===== src/rtl/riscof_sig_dumper.sv =====
// Data-bus stage between the core dram port and the data RAM: passes core traffic
// through, snoops the host cells, and streams the signature region out after halt.
module riscof_sig_dumper #(
    parameter int  DATA_WIDTH     = 32,
    parameter int  ADDR_WIDTH     = 32,
    parameter int  MEM_SIZE_WORDS = 1 << 19,
    parameter int  TIMEOUT        = 1000000,
    localparam int MAW            = $clog2(MEM_SIZE_WORDS)
) (
    input  logic                  clk_i,
    input  logic                  rstn_i,
    input  logic [3:0]            dram_we,
    input  logic                  dram_stb,
    input  logic [ADDR_WIDTH-1:0] dram_addr,
    input  logic [DATA_WIDTH-1:0] dram_wdata,
    output logic [DATA_WIDTH-1:0] dram_rdata,
    output logic                  dram_ack,
    output logic                  dram_err,
    output logic [3:0]            mem_we,
    output logic                  mem_stb,
    output logic [MAW-1:0]        mem_addr,
    output logic [DATA_WIDTH-1:0] mem_wdata,
    input  logic [DATA_WIDTH-1:0] mem_rdata,
    input  logic                  mem_ack,
    input  logic                  mem_err,
    output logic [DATA_WIDTH-1:0] sig_data_o,
    output logic                  sig_valid_o,
    input  logic                  sig_ready_i,
    output logic                  halt_o,
    output logic                  done_o,
    output logic                  err_o,
    output logic                  timeout_o
);

    localparam logic [MAW-1:0]        HALT_IDX   = MAW'(MEM_SIZE_WORDS - 3);
    localparam logic [MAW-1:0]        END_IDX    = MAW'(MEM_SIZE_WORDS - 2);
    localparam logic [MAW-1:0]        START_IDX  = MAW'(MEM_SIZE_WORDS - 1);
    localparam int                    CNT_W      = $clog2(TIMEOUT + 1);
    localparam logic [CNT_W-1:0]      CNT_LAST   = CNT_W'(TIMEOUT - 1);
    localparam logic [DATA_WIDTH-1:0] WORD_BYTES = DATA_WIDTH'(4);

    typedef enum logic [2:0] {
        S_RUN,
        S_DRAIN,
        S_RD,
        S_WAIT,
        S_OUT,
        S_DONE
    } state_t;

    state_t                r_state;
    state_t                w_state_nxt;
    logic [DATA_WIDTH-1:0] r_start;
    logic [DATA_WIDTH-1:0] r_end;
    logic [DATA_WIDTH-1:0] r_ptr;
    logic [DATA_WIDTH-1:0] r_sig_data;
    logic [CNT_W-1:0]      r_cyc_cnt;
    logic                  r_pending;
    logic                  r_halt;
    logic                  r_err;
    logic                  r_timeout;

    logic [MAW-1:0]        w_word_idx;
    logic                  w_store;
    logic                  w_halt_arm;
    logic                  w_drained;
    logic                  w_bad_region;
    logic [DATA_WIDTH-1:0] w_ptr_inc;
    logic                  w_set_err;
    logic                  w_set_timeout;
    logic                  w_load_ptr;
    logic                  w_adv_ptr;
    logic                  w_load_data;
    logic                  w_unused;

    assign w_word_idx   = dram_addr[MAW+1:2];
    assign w_store      = (r_state == S_RUN) && dram_stb && (dram_we == 4'hF);
    assign w_halt_arm   = w_store && (w_word_idx == HALT_IDX) && (dram_wdata == DATA_WIDTH'(1));
    // The halt store's own response may land in the same cycle the region is judged.
    assign w_drained    = !r_pending || mem_ack || mem_err;
    assign w_bad_region = (|r_start[1:0]) || (|r_end[1:0]) || (r_start > r_end);
    assign w_ptr_inc    = r_ptr + WORD_BYTES;
    assign w_unused     = ^{dram_addr[ADDR_WIDTH-1:MAW+2], dram_addr[1:0]};

    // NOTE: every signal written here gets a default first, so no latch is inferred.
    always_comb begin
        w_state_nxt   = r_state;
        mem_we        = 4'h0;
        mem_stb       = 1'b0;
        mem_addr      = '0;
        mem_wdata     = '0;
        dram_rdata    = '0;
        dram_ack      = 1'b0;
        dram_err      = 1'b0;
        w_set_err     = 1'b0;
        w_set_timeout = 1'b0;
        w_load_ptr    = 1'b0;
        w_adv_ptr     = 1'b0;
        w_load_data   = 1'b0;

        unique case (r_state)
            S_RUN: begin
                mem_we     = dram_we;
                mem_stb    = dram_stb;
                mem_addr   = w_word_idx;
                mem_wdata  = dram_wdata;
                dram_rdata = mem_rdata;
                dram_ack   = mem_ack;
                dram_err   = mem_err;
                if (w_halt_arm) begin
                    w_state_nxt = S_DRAIN;
                end else if (r_cyc_cnt == CNT_LAST) begin
                    w_state_nxt   = S_DONE;
                    w_set_timeout = 1'b1;
                end
            end
            S_DRAIN: begin
                // Core strobes are dropped; only the halt store's response goes back.
                dram_rdata = mem_rdata;
                dram_ack   = mem_ack;
                dram_err   = mem_err;
                if (w_drained) begin
                    if (w_bad_region) begin
                        w_state_nxt = S_DONE;
                        w_set_err   = 1'b1;
                    end else if (r_start == r_end) begin
                        w_state_nxt = S_DONE;
                    end else begin
                        w_state_nxt = S_RD;
                        w_load_ptr  = 1'b1;
                    end
                end
            end
            S_RD: begin
                mem_stb     = 1'b1;
                mem_addr    = r_ptr[MAW+1:2];
                w_state_nxt = S_WAIT;
            end
            S_WAIT: begin
                if (mem_err) begin
                    w_state_nxt = S_DONE;
                    w_set_err   = 1'b1;
                end else if (mem_ack) begin
                    w_state_nxt = S_OUT;
                    w_load_data = 1'b1;
                end
            end
            S_OUT: begin
                if (sig_ready_i) begin
                    w_adv_ptr   = 1'b1;
                    w_state_nxt = (w_ptr_inc == r_end) ? S_DONE : S_RD;
                end
            end
            S_DONE: begin
                w_state_nxt = S_DONE;
            end
            default: begin
                w_state_nxt = S_RUN;
            end
        endcase
    end

    // NOTE: registers use non-blocking assignments so each one samples pre-edge values.
    always_ff @(posedge clk_i) begin
        if (!rstn_i) begin
            r_state    <= S_RUN;
            r_start    <= '0;
            r_end      <= '0;
            r_ptr      <= '0;
            r_sig_data <= '0;
            r_cyc_cnt  <= '0;
            r_pending  <= 1'b0;
            r_halt     <= 1'b0;
            r_err      <= 1'b0;
            r_timeout  <= 1'b0;
        end else begin
            r_state <= w_state_nxt;

            if (r_state == S_RUN) begin
                r_cyc_cnt <= r_cyc_cnt + CNT_W'(1);
            end

            if ((r_state == S_RUN) && dram_stb) begin
                r_pending <= 1'b1;
            end else if (((r_state == S_RUN) || (r_state == S_DRAIN)) && (mem_ack || mem_err)) begin
                r_pending <= 1'b0;
            end

            if (w_store && (w_word_idx == START_IDX)) begin
                r_start <= dram_wdata;
            end
            if (w_store && (w_word_idx == END_IDX)) begin
                r_end <= dram_wdata;
            end

            if (w_load_ptr) begin
                r_ptr <= r_start;
            end else if (w_adv_ptr) begin
                r_ptr <= w_ptr_inc;
            end

            if (w_load_data) begin
                r_sig_data <= mem_rdata;
            end

            if (w_halt_arm) begin
                r_halt <= 1'b1;
            end
            if (w_set_err) begin
                r_err <= 1'b1;
            end
            if (w_set_timeout) begin
                r_timeout <= 1'b1;
            end
        end
    end

    assign sig_data_o  = r_sig_data;
    assign sig_valid_o = (r_state == S_OUT);
    assign done_o      = (r_state == S_DONE);
    assign halt_o      = r_halt;
    assign err_o       = r_err;
    assign timeout_o   = r_timeout;

endmodule

===== config.mk =====
export PLATFORM = asap7
export DESIGN_NAME = riscof_sig_dumper
export DESIGN_NICKNAME = d
export VERILOG_FILES = /design/src/rtl/riscof_sig_dumper.sv
export SDC_FILE = /design/constraint.sdc
export NUM_CORES = 1
export LEC_CHECK = 0
export BUFFER_PORTS_ARGS = -buffer_cell BUFx4_ASAP7_75t_R
export CORE_MARGIN = 1.5
export CORE_UTILIZATION = 43
export CORNER = TC
export CTS_BUF_LIST = BUFx16f_ASAP7_75t_R
export CTS_CLUSTER_SIZE = 14
export DETAILED_ROUTE_END_ITERATION = 8
export HOLD_SLACK_MARGIN = 15.0
export MAX_ROUTING_LAYER = M5
export PLACE_DENSITY_LB_ADDON = 0.08
export SYNTH_ARGS = -nofsm -noshare
export SYNTH_HDL_FRONTEND = slang
export SYNTH_SLANG_ARGS = --single-unit

===== constraint.sdc =====
# times in ps, capacitances in fF
create_clock -name clk_i -period 430 [get_ports clk_i]
set_clock_uncertainty 10 [all_clocks]
set_input_delay 64.5 -clock clk_i [delete_from_list [all_inputs] [get_ports clk_i]]
set_output_delay 64.5 -clock clk_i [all_outputs]
set_load 1 [all_outputs]

# Yosys cells after proc, flatten, opt, wreduce, memory -nomap -nowiden
# Index checks and enable logic that the tools add are counted.
# totals
reg_bits	155
wordCells	88
# classes
add_sub_neg	2
order_cmp	1
eq_ne	17
muxes	37
reduce_logical	21
# op_table
cell	n
2-to-1 mux 32 bit	4
equality test 32 bit	2
equality test 19 bit, second input constant	3
one-hot mux 19 bit (2 select lines)	1
adder 32 x 3 -> 32 bit, second input constant	1
equality test 32 x 1 -> 1 bit, second input constant	1
greater-than comparator 32 bit	1
2-to-1 mux 3 bit	9
adder 20 x 1 -> 20 bit, second input constant	1
equality test 20 bit, second input constant	1
2-to-1 mux 1 bit	19
one-hot mux 3 bit (6 select lines)	1
logical AND 1 bit	7
equality test 3 x 2 -> 1 bit, second input constant	2
equality test 3 bit, second input constant	2
logical OR 1 bit	6
OR reduction 2 bit	3
equality test 4 bit, second input constant	1
2-to-1 mux 4 bit	1
one-hot mux 1 bit (2 select lines)	2
AND reduction 4 bit	1
nonzero test 2 bit	2
equality test 3 x 1 -> 1 bit, second input constant	1
logical NOT 3 bit	1
5 further kinds	5

# Depth between registers and ports, before layout
# Gate-level depths: netlist (run 1).
# depth
depth_word	7
mapped_depth	13
mapped_depth_nobuf	9

# Least setup slack after synthesis (run 1)
# No wires, ideal clock.
# synth_path
path_type	register -> register
from	register r_ptr[17]
to	register r_state[0]
arrival_ps	423.6
required_time_ps	399.9
slack_ps	-23.7
path_stages_with_launch	11
n_path_buf	1
path_cell_list	DFFHQNx1 -> OR4x1 -> OR5x1 -> BUFx3 -> OR4x1 -> XOR2x2 -> XOR2x2 -> AND3x1 -> AND5x1 -> OA21x2 -> OA211x2
# synth_between
elab_chain_cells	5
# synth_lines
element	line_no	rtl
start, declared	55	logic [DATA_WIDTH-1:0] r_ptr;
start signal, assigned	197	r_ptr <= r_start;
start signal, assigned	199	r_ptr <= w_ptr_inc;
adder 32 x 3 -> 32 bit	82	assign w_ptr_inc = r_ptr + WORD_BYTES;
equality test 32 bit	151	w_state_nxt = (w_ptr_inc == r_end) ? S_DONE : S_RD;
2-to-1 mux 3 bit	151	
2-to-1 mux 3 bit	149	if (sig_ready_i) begin
one-hot mux 3 bit (6 select lines)	101	unique case (r_state)
end signal, assigned	177	r_state <= w_state_nxt;
end, declared	51	state_t r_state;
# No other way between the ends. The select of a mux whose other input is x is not followed.
# A chain may end at the register's enable or synchronous reset.

# Worst setup path in the final report (run 1)
# layout_path
from	register r_ptr[6]
to	register r_state[2]
# The elaborated chain is that of the path after synthesis.

==> results of run 1 <==
-- final cells by class --
type / instances / area share, %
Sequential cell: 153 / 25.3
Multi-Input combinational cell: 747 / 46.4
Clock buffer: 20 / 3.64
Inverter: 112 / 2.79
Tap cell: 130 / 2.15
Clock inverter: 12 / 0.455
Timing Repair Buffer: 345 / 19.2
-- report_power, final --
group	leakage, nW	total, mW	switching, mW	internal, mW
Combinational	157	0.533	0.232	0.301
Clock	11.0	0.518	0.193	0.325
Sequential	33.5	0.453	0.00984	0.444
Total	202	1.50	0.435	1.07
-- worst min-delay path by stage --
stage	start	to	slack, ps	cells after the start
global route	mem_rdata[29]	sig_data_o[29]$_SDFFE_PN0P_	29	2
floorplan	halt_o$_SDFFE_PN0P_	halt_o$_SDFFE_PN0P_	42	1
detailed placement	halt_o$_SDFFE_PN0P_	halt_o$_SDFFE_PN0P_	48	1
finish	mem_rdata[16]	sig_data_o[16]$_SDFFE_PN0P_	34	2
CTS	mem_rdata[29]	sig_data_o[29]$_SDFFE_PN0P_	30	2
global placement	halt_o$_SDFFE_PN0P_	halt_o$_SDFFE_PN0P_	49	1
-- layer usage --
layer  share of wire [%]  global-route usage, %  wire, um
M2                    39                   23.8      1500
M3                    47                   20.1      1770
M4                   9.9                   4.21       375
M5                   4.2                   2.66       158
M6                     0                      -         0
M7                     0                      -         0
-- cell usage after synthesis (all sizes together) (17+ instances only) --
cell,instances
DFFHQN,153
XNOR2,63
BUF,85
INV,112
NOR2,20
AND2,69
AO32,37
OAI21,17
AND4,20
NAND2,124
OR2,18
AND3,66
OA21,45
OA211,108
OR4,29
OR3,35
-- repair_timing --
item / in CTS / in global routing
pin swaps: 8 / 7
gates resized for setup: 4 / 5
setup endpoints to repair: 22 / 13
setup buffers: 2 / 3
-- worst max-delay path: cells and delay by family (launching register included) --
kind | cells | cell delay [ps]
AO/OA/AOI/OAI | 4 | 91
buffers and inverters | 1 | 29
flip-flops | 1 | 53
AND/OR/NAND/NOR | 5 | 241
-- cell families after synthesis --
kind of cell             Yosys count  synth area share, %
AO/OA/AOI/OAI                    264                 22.8
XOR/XNOR                          78                 9.07
adder cells (fa/ha/maj)            1               0.0951
buffers and inverters            197                 8.48
flip-flops                       153                 32.3
AND/OR/NAND/NOR                  404                 27.2
-- flip-flops by register name, indices dropped and copies added (netlist names) --
| signal | count |
|---|---|
| timeout_o | 1 |
| r_ptr | 30 |
| r_end | 32 |
| sig_data_o | 32 |
| r_cyc_cnt | 20 |
| r_start | 32 |
| r_pending | 1 |
| r_state | 3 |
| halt_o | 1 |
| err_o | 1 |
==> run summary, run 1 <==
TritonCTS clock tree -> built
Endpoints failing hold -> 0
CTS Hold Bufs -> 0
DR vias -> 11300
Status -> finished with violations
Crit. End Element -> flop
P&R area growth vs syn -> 27.7%
Vias/cell -> 7.45
Filler cells -> 1668
WL/cell -> 2.50 um
Synth top area share -> 32.3%
Least-Margin Pin Slew -> 140 ps
Slowest-stage cell, CP -> OR5x2
Seq/Total Area, Yosys -> 32.3%
Worst vdd ir -> 4320 uV
Final worst-path cycle share -> 103%
Number of cells on the worst reg-to-reg path -> 10
Post-synthesis async set-or-reset flop share -> 0%
Die Y -> 20.9 um
Commonest non-fill, non-tap cell in the layout -> BUFx4
RSZ-0062 raised after global routing -> true
Synth area leader -> DFFHQNx1
Clk buf depth -> 2
All-Layer GR Usage -> 13.5%
Worst-path clk slew -> 12 ps
Num Clock Sinks -> 153
Port bufs -> 219
Relative slew slack -> 56.2%
First-pass GRT wire length -> 5700 um
Ys Warns -> 1
Initial Util -> 44.0%
CP Data Required Time -> 465 ps
Count of cell types in the netlist -> 43
Number of synthesized register bits -> 153
Largest net degree at the start of global routing -> 65
Crit path max fanout -> 8
Setup crit end -> r_state[2]$_SDFFE_PN0P_
Power Total -> 1.50 mW
Clock period minus worst slack -> 444 ps
Finished Cell Area -> 176 sq um
# setup viols final -> 2
Crit Path Class -> reg2reg
Post-Layout Cell Count -> 1519
Pre-CTS setup slack -> -30.7 ps
Antenna Nets Post-Route -> 0
Highest Clock Rate -> 2250 MHz
Cell area after synthesis -> 138 sq um
Worst r2r src -> r_ptr[6]$_SDFFE_PN0P_
Most frequent cells in the layout -> BUFx4, DFFHQNx1, NAND2x1
Crit start category -> flop
Post-DP HPWL -> 2910 um
Largest stage delay, worst path -> 68 ps
Boundary Pins -> 233
Vias in the first global route -> 10400
Post-Route WL -> 3800 um
Synth Instances -> 1097
Slew Limit Fails -> 0
GRT overflow -> 0
Fin nets -> 1482
Routability congestion estimate -> 0.634
ANT cells -> 0
Htree depth -> 4
Register Area -> 44.6 sq um
Initial detailed-routing violation count -> 287
Area contributors post-synth -> DFFHQNx1, OA211x2, NAND2x1
Share of cells above drive strength 1 -> 51.5%
Leak -> 202 nW
Worst R2R Setup Slack -> -14 ps
Reg2reg end -> r_state[2]$_SDFFE_PN0P_
Critical path arrival -> 479 ps
Core ar. -> 314 sq um
DIE WIDTH -> 20.9 um
Final core occ -> 56.1%
DP Cell Count -> 1482
DR pass1 iterations -> 4
Final Worst Setup Slack -> -14.0 ps
Setup TNS -> -27.9 ps
Later-pin clock latency in the skew report -> 62 ps
Num CTS Buffers -> 17
DP Area -> 168 sq um
CP cell instances -> OR5x2 > OR4x2 > BUFx3 > OA21x2 > OAI21x1 > AND4x1 > AND4x1 > AND5x1 > OA21x2 > OA211x2
Hold Slack -> 33.9 ps
Main synth FF type -> DFFHQNx1
Die footprint -> 437 sq um
Failing checks -> setup timing
Max Cap Viol -> 0
Syn nets -> 1203
Root Driver -> BUFx16f
Multi-input gate area in the final layout -> 81.7 sq um
Worst hold path type -> in2reg
Avg Cell Area, Syn -> 0.126 sq um
Number of remaining DRC errors -> 0
FP Rows -> 65
Critical Path Start -> r_ptr[6]$_SDFFE_PN0P_
Pwr per Cell Area -> 8540 mW/mm^2
(Power assumes the default switching activity.)
==> run 2: changes to the inputs <==
BUFFER_PORTS_ARGS = unset   (was -buffer_cell BUFx4_ASAP7_75t_R)
DONT_BUFFER_PORTS = 1   (was unset)
==> run 2 against run 1 <==
The run still ends with setup timing unresolved. Via count is 4.2% lower. Die area stayed put. Global-route usage hardly changed. Core utilization is 5.4 points lower. Critical endpoint unchanged. Highest routed layer unchanged.
==> run summary, run 2 (synthesis gave the netlist of run 1 again) <==
Root Driver -> BUFx16f
DR pass1 iterations -> 4 (unchanged)
Multi-input gate area in the final layout -> 81.7 sq um (about the same)
Initial detailed-routing violation count -> 193 (-33%)
DIE WIDTH -> 20.9 um (unchanged)
Number of remaining DRC errors -> 0 (unchanged)
Relative slew slack -> 44.3% (-12 points)
Share of cells above drive strength 1 -> 45.1% (-6.4 points)
Fin nets -> 1322 (-11%)
Die Y -> 20.9 um (unchanged)
Initial Util -> 44.0% (unchanged)
TritonCTS clock tree -> built
Post-Layout Cell Count -> 1359 (-11%)
P&R area growth vs syn -> 15.5%
Slew Limit Fails -> 0 (unchanged)
Status -> finished with violations
Core ar. -> 314 sq um (unchanged)
Antenna Nets Post-Route -> 0 (unchanged)
Worst vdd ir -> 4040 uV (-6.4%)
Commonest non-fill, non-tap cell in the layout -> DFFHQNx1
Port bufs -> 0 (-100%)
Post-Route WL -> 3830 um (+0.84%)
DP Area -> 145 sq um (-14%)
Num CTS Buffers -> 17 (unchanged)
Crit start category -> flop
Num Clock Sinks -> 153 (unchanged)
Critical path arrival -> 474 ps (-5 ps)
Register Area -> 44.6 sq um (unchanged)
Filler cells -> 1630 (-2.3%)
CP Data Required Time -> 466 ps (about the same)
Leak -> 174 nW (-14%)
Least-Margin Pin Slew -> 178 ps (+38.0 ps)
Max Cap Viol -> 0 (unchanged)
Vias in the first global route -> 9799 (-5.3%)
Failing checks -> setup timing
DR vias -> 10800 (-4.2%)
Later-pin clock latency in the skew report -> 64 ps (+2 ps)
WL/cell -> 2.82 um (+13%)
Most frequent cells in the layout -> DFFHQNx1, NAND2x1, INVx1
Worst-path clk slew -> 13 ps (about the same)
GRT overflow -> 0 (unchanged)
Crit Path Class -> reg2reg
Final core occ -> 50.8% (-5.4 points)
Boundary Pins -> 233 (unchanged)
Pwr per Cell Area -> 8430 mW/mm^2 (-1.3%)
FP Rows -> 65 (unchanged)
Htree depth -> 4 (unchanged)
Clock period minus worst slack -> 438 ps (-6.07 ps)
Largest net degree at the start of global routing -> 114 (+75%)
All-Layer GR Usage -> 13.5% (-0.044 points)
Hold Path Depth -> 2 (unchanged)
Power Total -> 1.34 mW (-11%)
Final worst-path cycle share -> 102% (-1.4 points)
Routability congestion estimate -> 0.627 (-1.2%)
Crit. End Element -> flop
Endpoints failing hold -> 0 (unchanged)
Number of cells on the worst reg-to-reg path -> 10 (unchanged)
Highest Clock Rate -> 2280 MHz (+1.4%)
DP Cell Count -> 1255 (-15%)
ANT cells -> 0 (unchanged)
Worst hold path type -> in2reg
RSZ-0062 raised after global routing -> true
First-pass GRT wire length -> 5610 um (-1.7%)
Die footprint -> 437 sq um (unchanged)
Post-DP HPWL -> 2780 um (-4.3%)
Pre-CTS setup slack -> -28.8 ps (+1.88 ps)
# setup viols final -> 2 (unchanged)
Final Worst Setup Slack -> -7.95 ps (+6.07 ps)
Crit path max fanout -> 8 (unchanged)
Finished Cell Area -> 159 sq um (-9.5%)
Clk buf depth -> 2 (unchanged)
Vias/cell -> 7.98 (+7.1%)
run 2: per-stage QoR:
step,hold slack (ps),setup TNS (ps)
2_1_floorplan,42.0,-83.2
3_3_place_gp,49.1,-54.2
3_5_place_dp,50.3,-60.4
4_1_cts,16.8,-33.5
5_1_grt,18.5,-31.0
6_report,21.9,-15.8
run 2: path summary, 6_finish.rpt:
check                        start                 endpoint  slack (ps)
max          r_ptr[6]$_SDFFE_PN0P_  r_state[2]$_SDFFE_PN0P_          -8
min                       dram_stb   r_pending$_SDFFE_PN0P_          22
max reg2reg  r_ptr[6]$_SDFFE_PN0P_  r_state[2]$_SDFFE_PN0P_          -8
min reg2reg    halt_o$_SDFFE_PN0P_      halt_o$_SDFFE_PN0P_          49
run 2: worst max-delay path: stages, from the launching register on:
cell and delay, ps:
DFFHQNx1 52, OR5x1 63, OR4x1 46, BUFx6f 23, OR2x2 26, XNOR2x2 28, XNOR2x2 29, AND5x1 46
AND5x1 46, OA21x2 25, OA211x2 25
run 2: area by class of cell:
cell class,count,share of cell area (%)
Multi-Input combinational cell,747,51.3
Sequential cell,153,28.0
Timing Repair Buffer,185,9.87
Clock buffer,19,3.83
Inverter,112,3.07
Tap cell,130,2.38
Clock inverter,13,1.58
run 2: timing repair:
action | 4_1_cts | 5_1_grt
pin swaps | 6 | 10
gates resized for setup | 3 | 1
endpoints found under the hold margin | 122 | 0
endpoints found under the setup margin | 3 | 5
setup buffers | 3 | 2
hold buffers | 67 | 0
run 2: report_power, final:
| part | total [mW] | leakage, nW | internal, mW | switching (mW) |
|---|---|---|---|---|
| sequential | 0.452 | 33.5 | 0.443 | 0.00979 |
| clock | 0.546 | 11.6 | 0.323 | 0.223 |
| combinational | 0.344 | 129 | 0.149 | 0.195 |
run 2: per-layer routing:
layer	vias to the layer above	GRT usage (%)	wire length, um
M1	4101	-	-
M2	5969	23.5	1570
M3	627	20.1	1740
M6	0	-	0
M5	0	3.02	176
M4	142	3.94	347
M7	-	-	0
==> run 3: changes to the inputs <==
clock period = 570 ps   (was 430 ps; I/O delays follow)
==> run 3 against run 2 <==
The run now ends clean. Highest routed layer unchanged. Global-route usage decreased by 0.72 points. Non-clock buffer count decreased by 170. Worst hold slack improved by 7.3 ps. Wire length decreased by 5.1%. Register-to-register slack improved by 70 ps. Final area decreased by 9.4%. Setup slack improved by 70 ps. Critical path depth decreased by 1. Flip-flop and latch count unchanged. Critical path type unchanged. Power decreased by 27%. Sequential share of layout area increased by 2.9 points.
==> run summary, run 3 (synthesis gave the netlist of run 1 again) <==
CP Data Required Time -> 606 ps (+140 ps)
Pre-CTS setup slack -> 65.5 ps (+94.3 ps)
Register Area -> 44.6 sq um (unchanged)
Crit Path Class -> reg2reg
Num Clock Sinks -> 153 (unchanged)
Routability congestion estimate -> 0.630 (+0.56%)
Commonest non-fill, non-tap cell in the layout -> DFFHQNx1
Critical path arrival -> 543 ps (+69 ps)
FP Rows -> 65 (unchanged)
Max Cap Viol -> 0 (unchanged)
Slowest-stage cell, CP -> OR4x1
DR vias -> 10100 (-6.7%)
Die Y -> 20.9 um (unchanged)
Root Driver -> BUFx16f
Worst vdd ir -> 3450 uV (-15%)
Clock period minus worst slack -> 507 ps (+69.5 ps)
All-Layer GR Usage -> 12.7% (-0.72 points)
Grt peak-use layer -> M2
WL/cell -> 3.06 um (+8.5%)
Crit path max-delay family -> simple AND/OR/NAND/NOR gates
Crit. End Element -> flop
DR pass1 iterations -> 4 (unchanged)
GR Util M4 -> 3.30% (-0.64 points)
Number of remaining DRC errors -> 0 (unchanged)
Htree depth -> 4 (unchanged)
Endpoints failing hold -> 0 (unchanged)
TritonCTS clock tree -> built
Later-pin clock latency in the skew report -> 62 ps (-2 ps)
Most frequent cells in the layout -> DFFHQNx1, NAND2x1, INVx1
Least-Margin Pin Slew -> 206 ps (+27.7 ps)
Num CTS Buffers -> 17 (unchanged)
First-pass GRT wire length -> 5310 um (-5.4%)
Vias in the first global route -> 8920 (-9.0%)
Largest net degree at the start of global routing -> 151 (+32%)
Port bufs -> 0 (unchanged)
Highest Clock Rate -> 1970 MHz (-14%)
Finished Cell Area -> 144 sq um (-9.4%)
Largest stage delay, worst path -> 85 ps (+22 ps)
Power Total -> 0.978 mW (-27%)
Crit path max fanout -> 12 (+4)
Initial detailed-routing violation count -> 219 (+13%)
Core ar. -> 314 sq um (unchanged)
Worst hold path type -> in2reg
Die footprint -> 437 sq um (unchanged)
Multi-input gate area in the final layout -> 81.6 sq um (about the same)
CP cell instances -> OR5x1 > OR4x1 > OR2x2 > XNOR2x2 > XNOR2x2 > AND5x1 > AND5x1 > OA21x2 > OA211x2
CTS Hold Bufs -> 0 (-100%)
Worst Path Buf+Inv -> 0 (-1)
RSZ-0062 raised after global routing -> false
Filler cells -> 1627 (-0.18%)
Leak -> 147 nW (-16%)
Boundary Pins -> 233 (unchanged)
DP Area -> 136 sq um (-6.2%)
CTS resizes -> 0 (-3)
Share of cells above drive strength 1 -> 35.8% (-9.3 points)
Post-Layout Cell Count -> 1189 (-13%)
Clk buf depth -> 2 (unchanged)
Pwr per Cell Area -> 6780 mW/mm^2 (-20%)
Crit start category -> flop
DP Cell Count -> 1157 (-7.8%)
Fin nets -> 1152 (-13%)
# setup viols final -> 0 (-2)
Vias/cell -> 8.50 (+6.6%)
Worst-path clk slew -> 14 ps (about the same)
Initial Util -> 44.0% (unchanged)
Post-Route WL -> 3640 um (-5.1%)
Hold Slack -> 29.2 ps (+7.34 ps)
GRT overflow -> 0 (unchanged)
P&R area growth vs syn -> 4.60%
Post-DP HPWL -> 2650 um (-4.7%)
DIE WIDTH -> 20.9 um (unchanged)
ANT cells -> 0 (unchanged)
Relative slew slack -> 35.7% (-8.7 points)
Setup TNS -> 0 ps (+15.8 ps)
Post-CTS Setup Bufs -> 0 (-3)
GRT M2 Usage -> 23.3% (-0.22 points)
Slew Limit Fails -> 0 (unchanged)
M3 Use GR -> 18.6% (-1.5 points)
Status -> complete, no violations
Final Worst Setup Slack -> 62.5 ps (+70.5 ps)
Final core occ -> 46.0% (-4.8 points)
Final worst-path cycle share -> 89.0% (-13 points)
Antenna Nets Post-Route -> 0 (unchanged)
==> run 3: cell types whose count changed in the layout (fill, tap and decap cells not counted), moves of 2 or more <==
cell / delta
INVx3: +2
CKINVDCx6p67: -2
BUFx3: -94
BUFx2: -67
BUFx6f: -9
INVx6: -2
INVx1: +3
==> run 3: area by class of cell <==
type	count	share of cell area (%)
Tap cell	130	2.63
Inverter	112	3.40
Multi-Input combinational cell	747	56.6
Timing Repair Buffer	15	0.909
Sequential cell	153	30.9
Clock inverter	12	1.12
Clock buffer	20	4.45
==> run 3: power breakdown <==
group,total (mW),switching (mW),internal (mW)
clock,0.403,0.155,0.249
combinational,0.231,0.137,0.0940
sequential,0.343,0.00921,0.334
==> run 3: layer usage <==
| metal | routed length (um) | vias to the layer above | part of all wire [%] |
|---|---|---|---|
| M7 | 0 | - | 0 |
| M6 | 0 | 0 | 0 |
| M2 | 1510 | 5541 | 42 |
| M5 | 165 | 0 | 4.5 |
| M4 | 327 | 152 | 9.0 |
| M3 | 1630 | 654 | 45 |
| M1 | - | 3761 | - |
==> run 3: path summary, 6_finish.rpt <==
kind                            depth (start not counted)  slack (ps)                   from                         end
worst max-delay path                                    9          63  r_ptr[4]$_SDFFE_PN0P_     r_state[2]$_SDFFE_PN0P_
worst min-delay path                                    1          29           mem_rdata[9]  sig_data_o[9]$_SDFFE_PN0P_
worst max register to register                          9          63  r_ptr[4]$_SDFFE_PN0P_     r_state[2]$_SDFFE_PN0P_
worst min register to register                          1          45    halt_o$_SDFFE_PN0P_         halt_o$_SDFFE_PN0P_
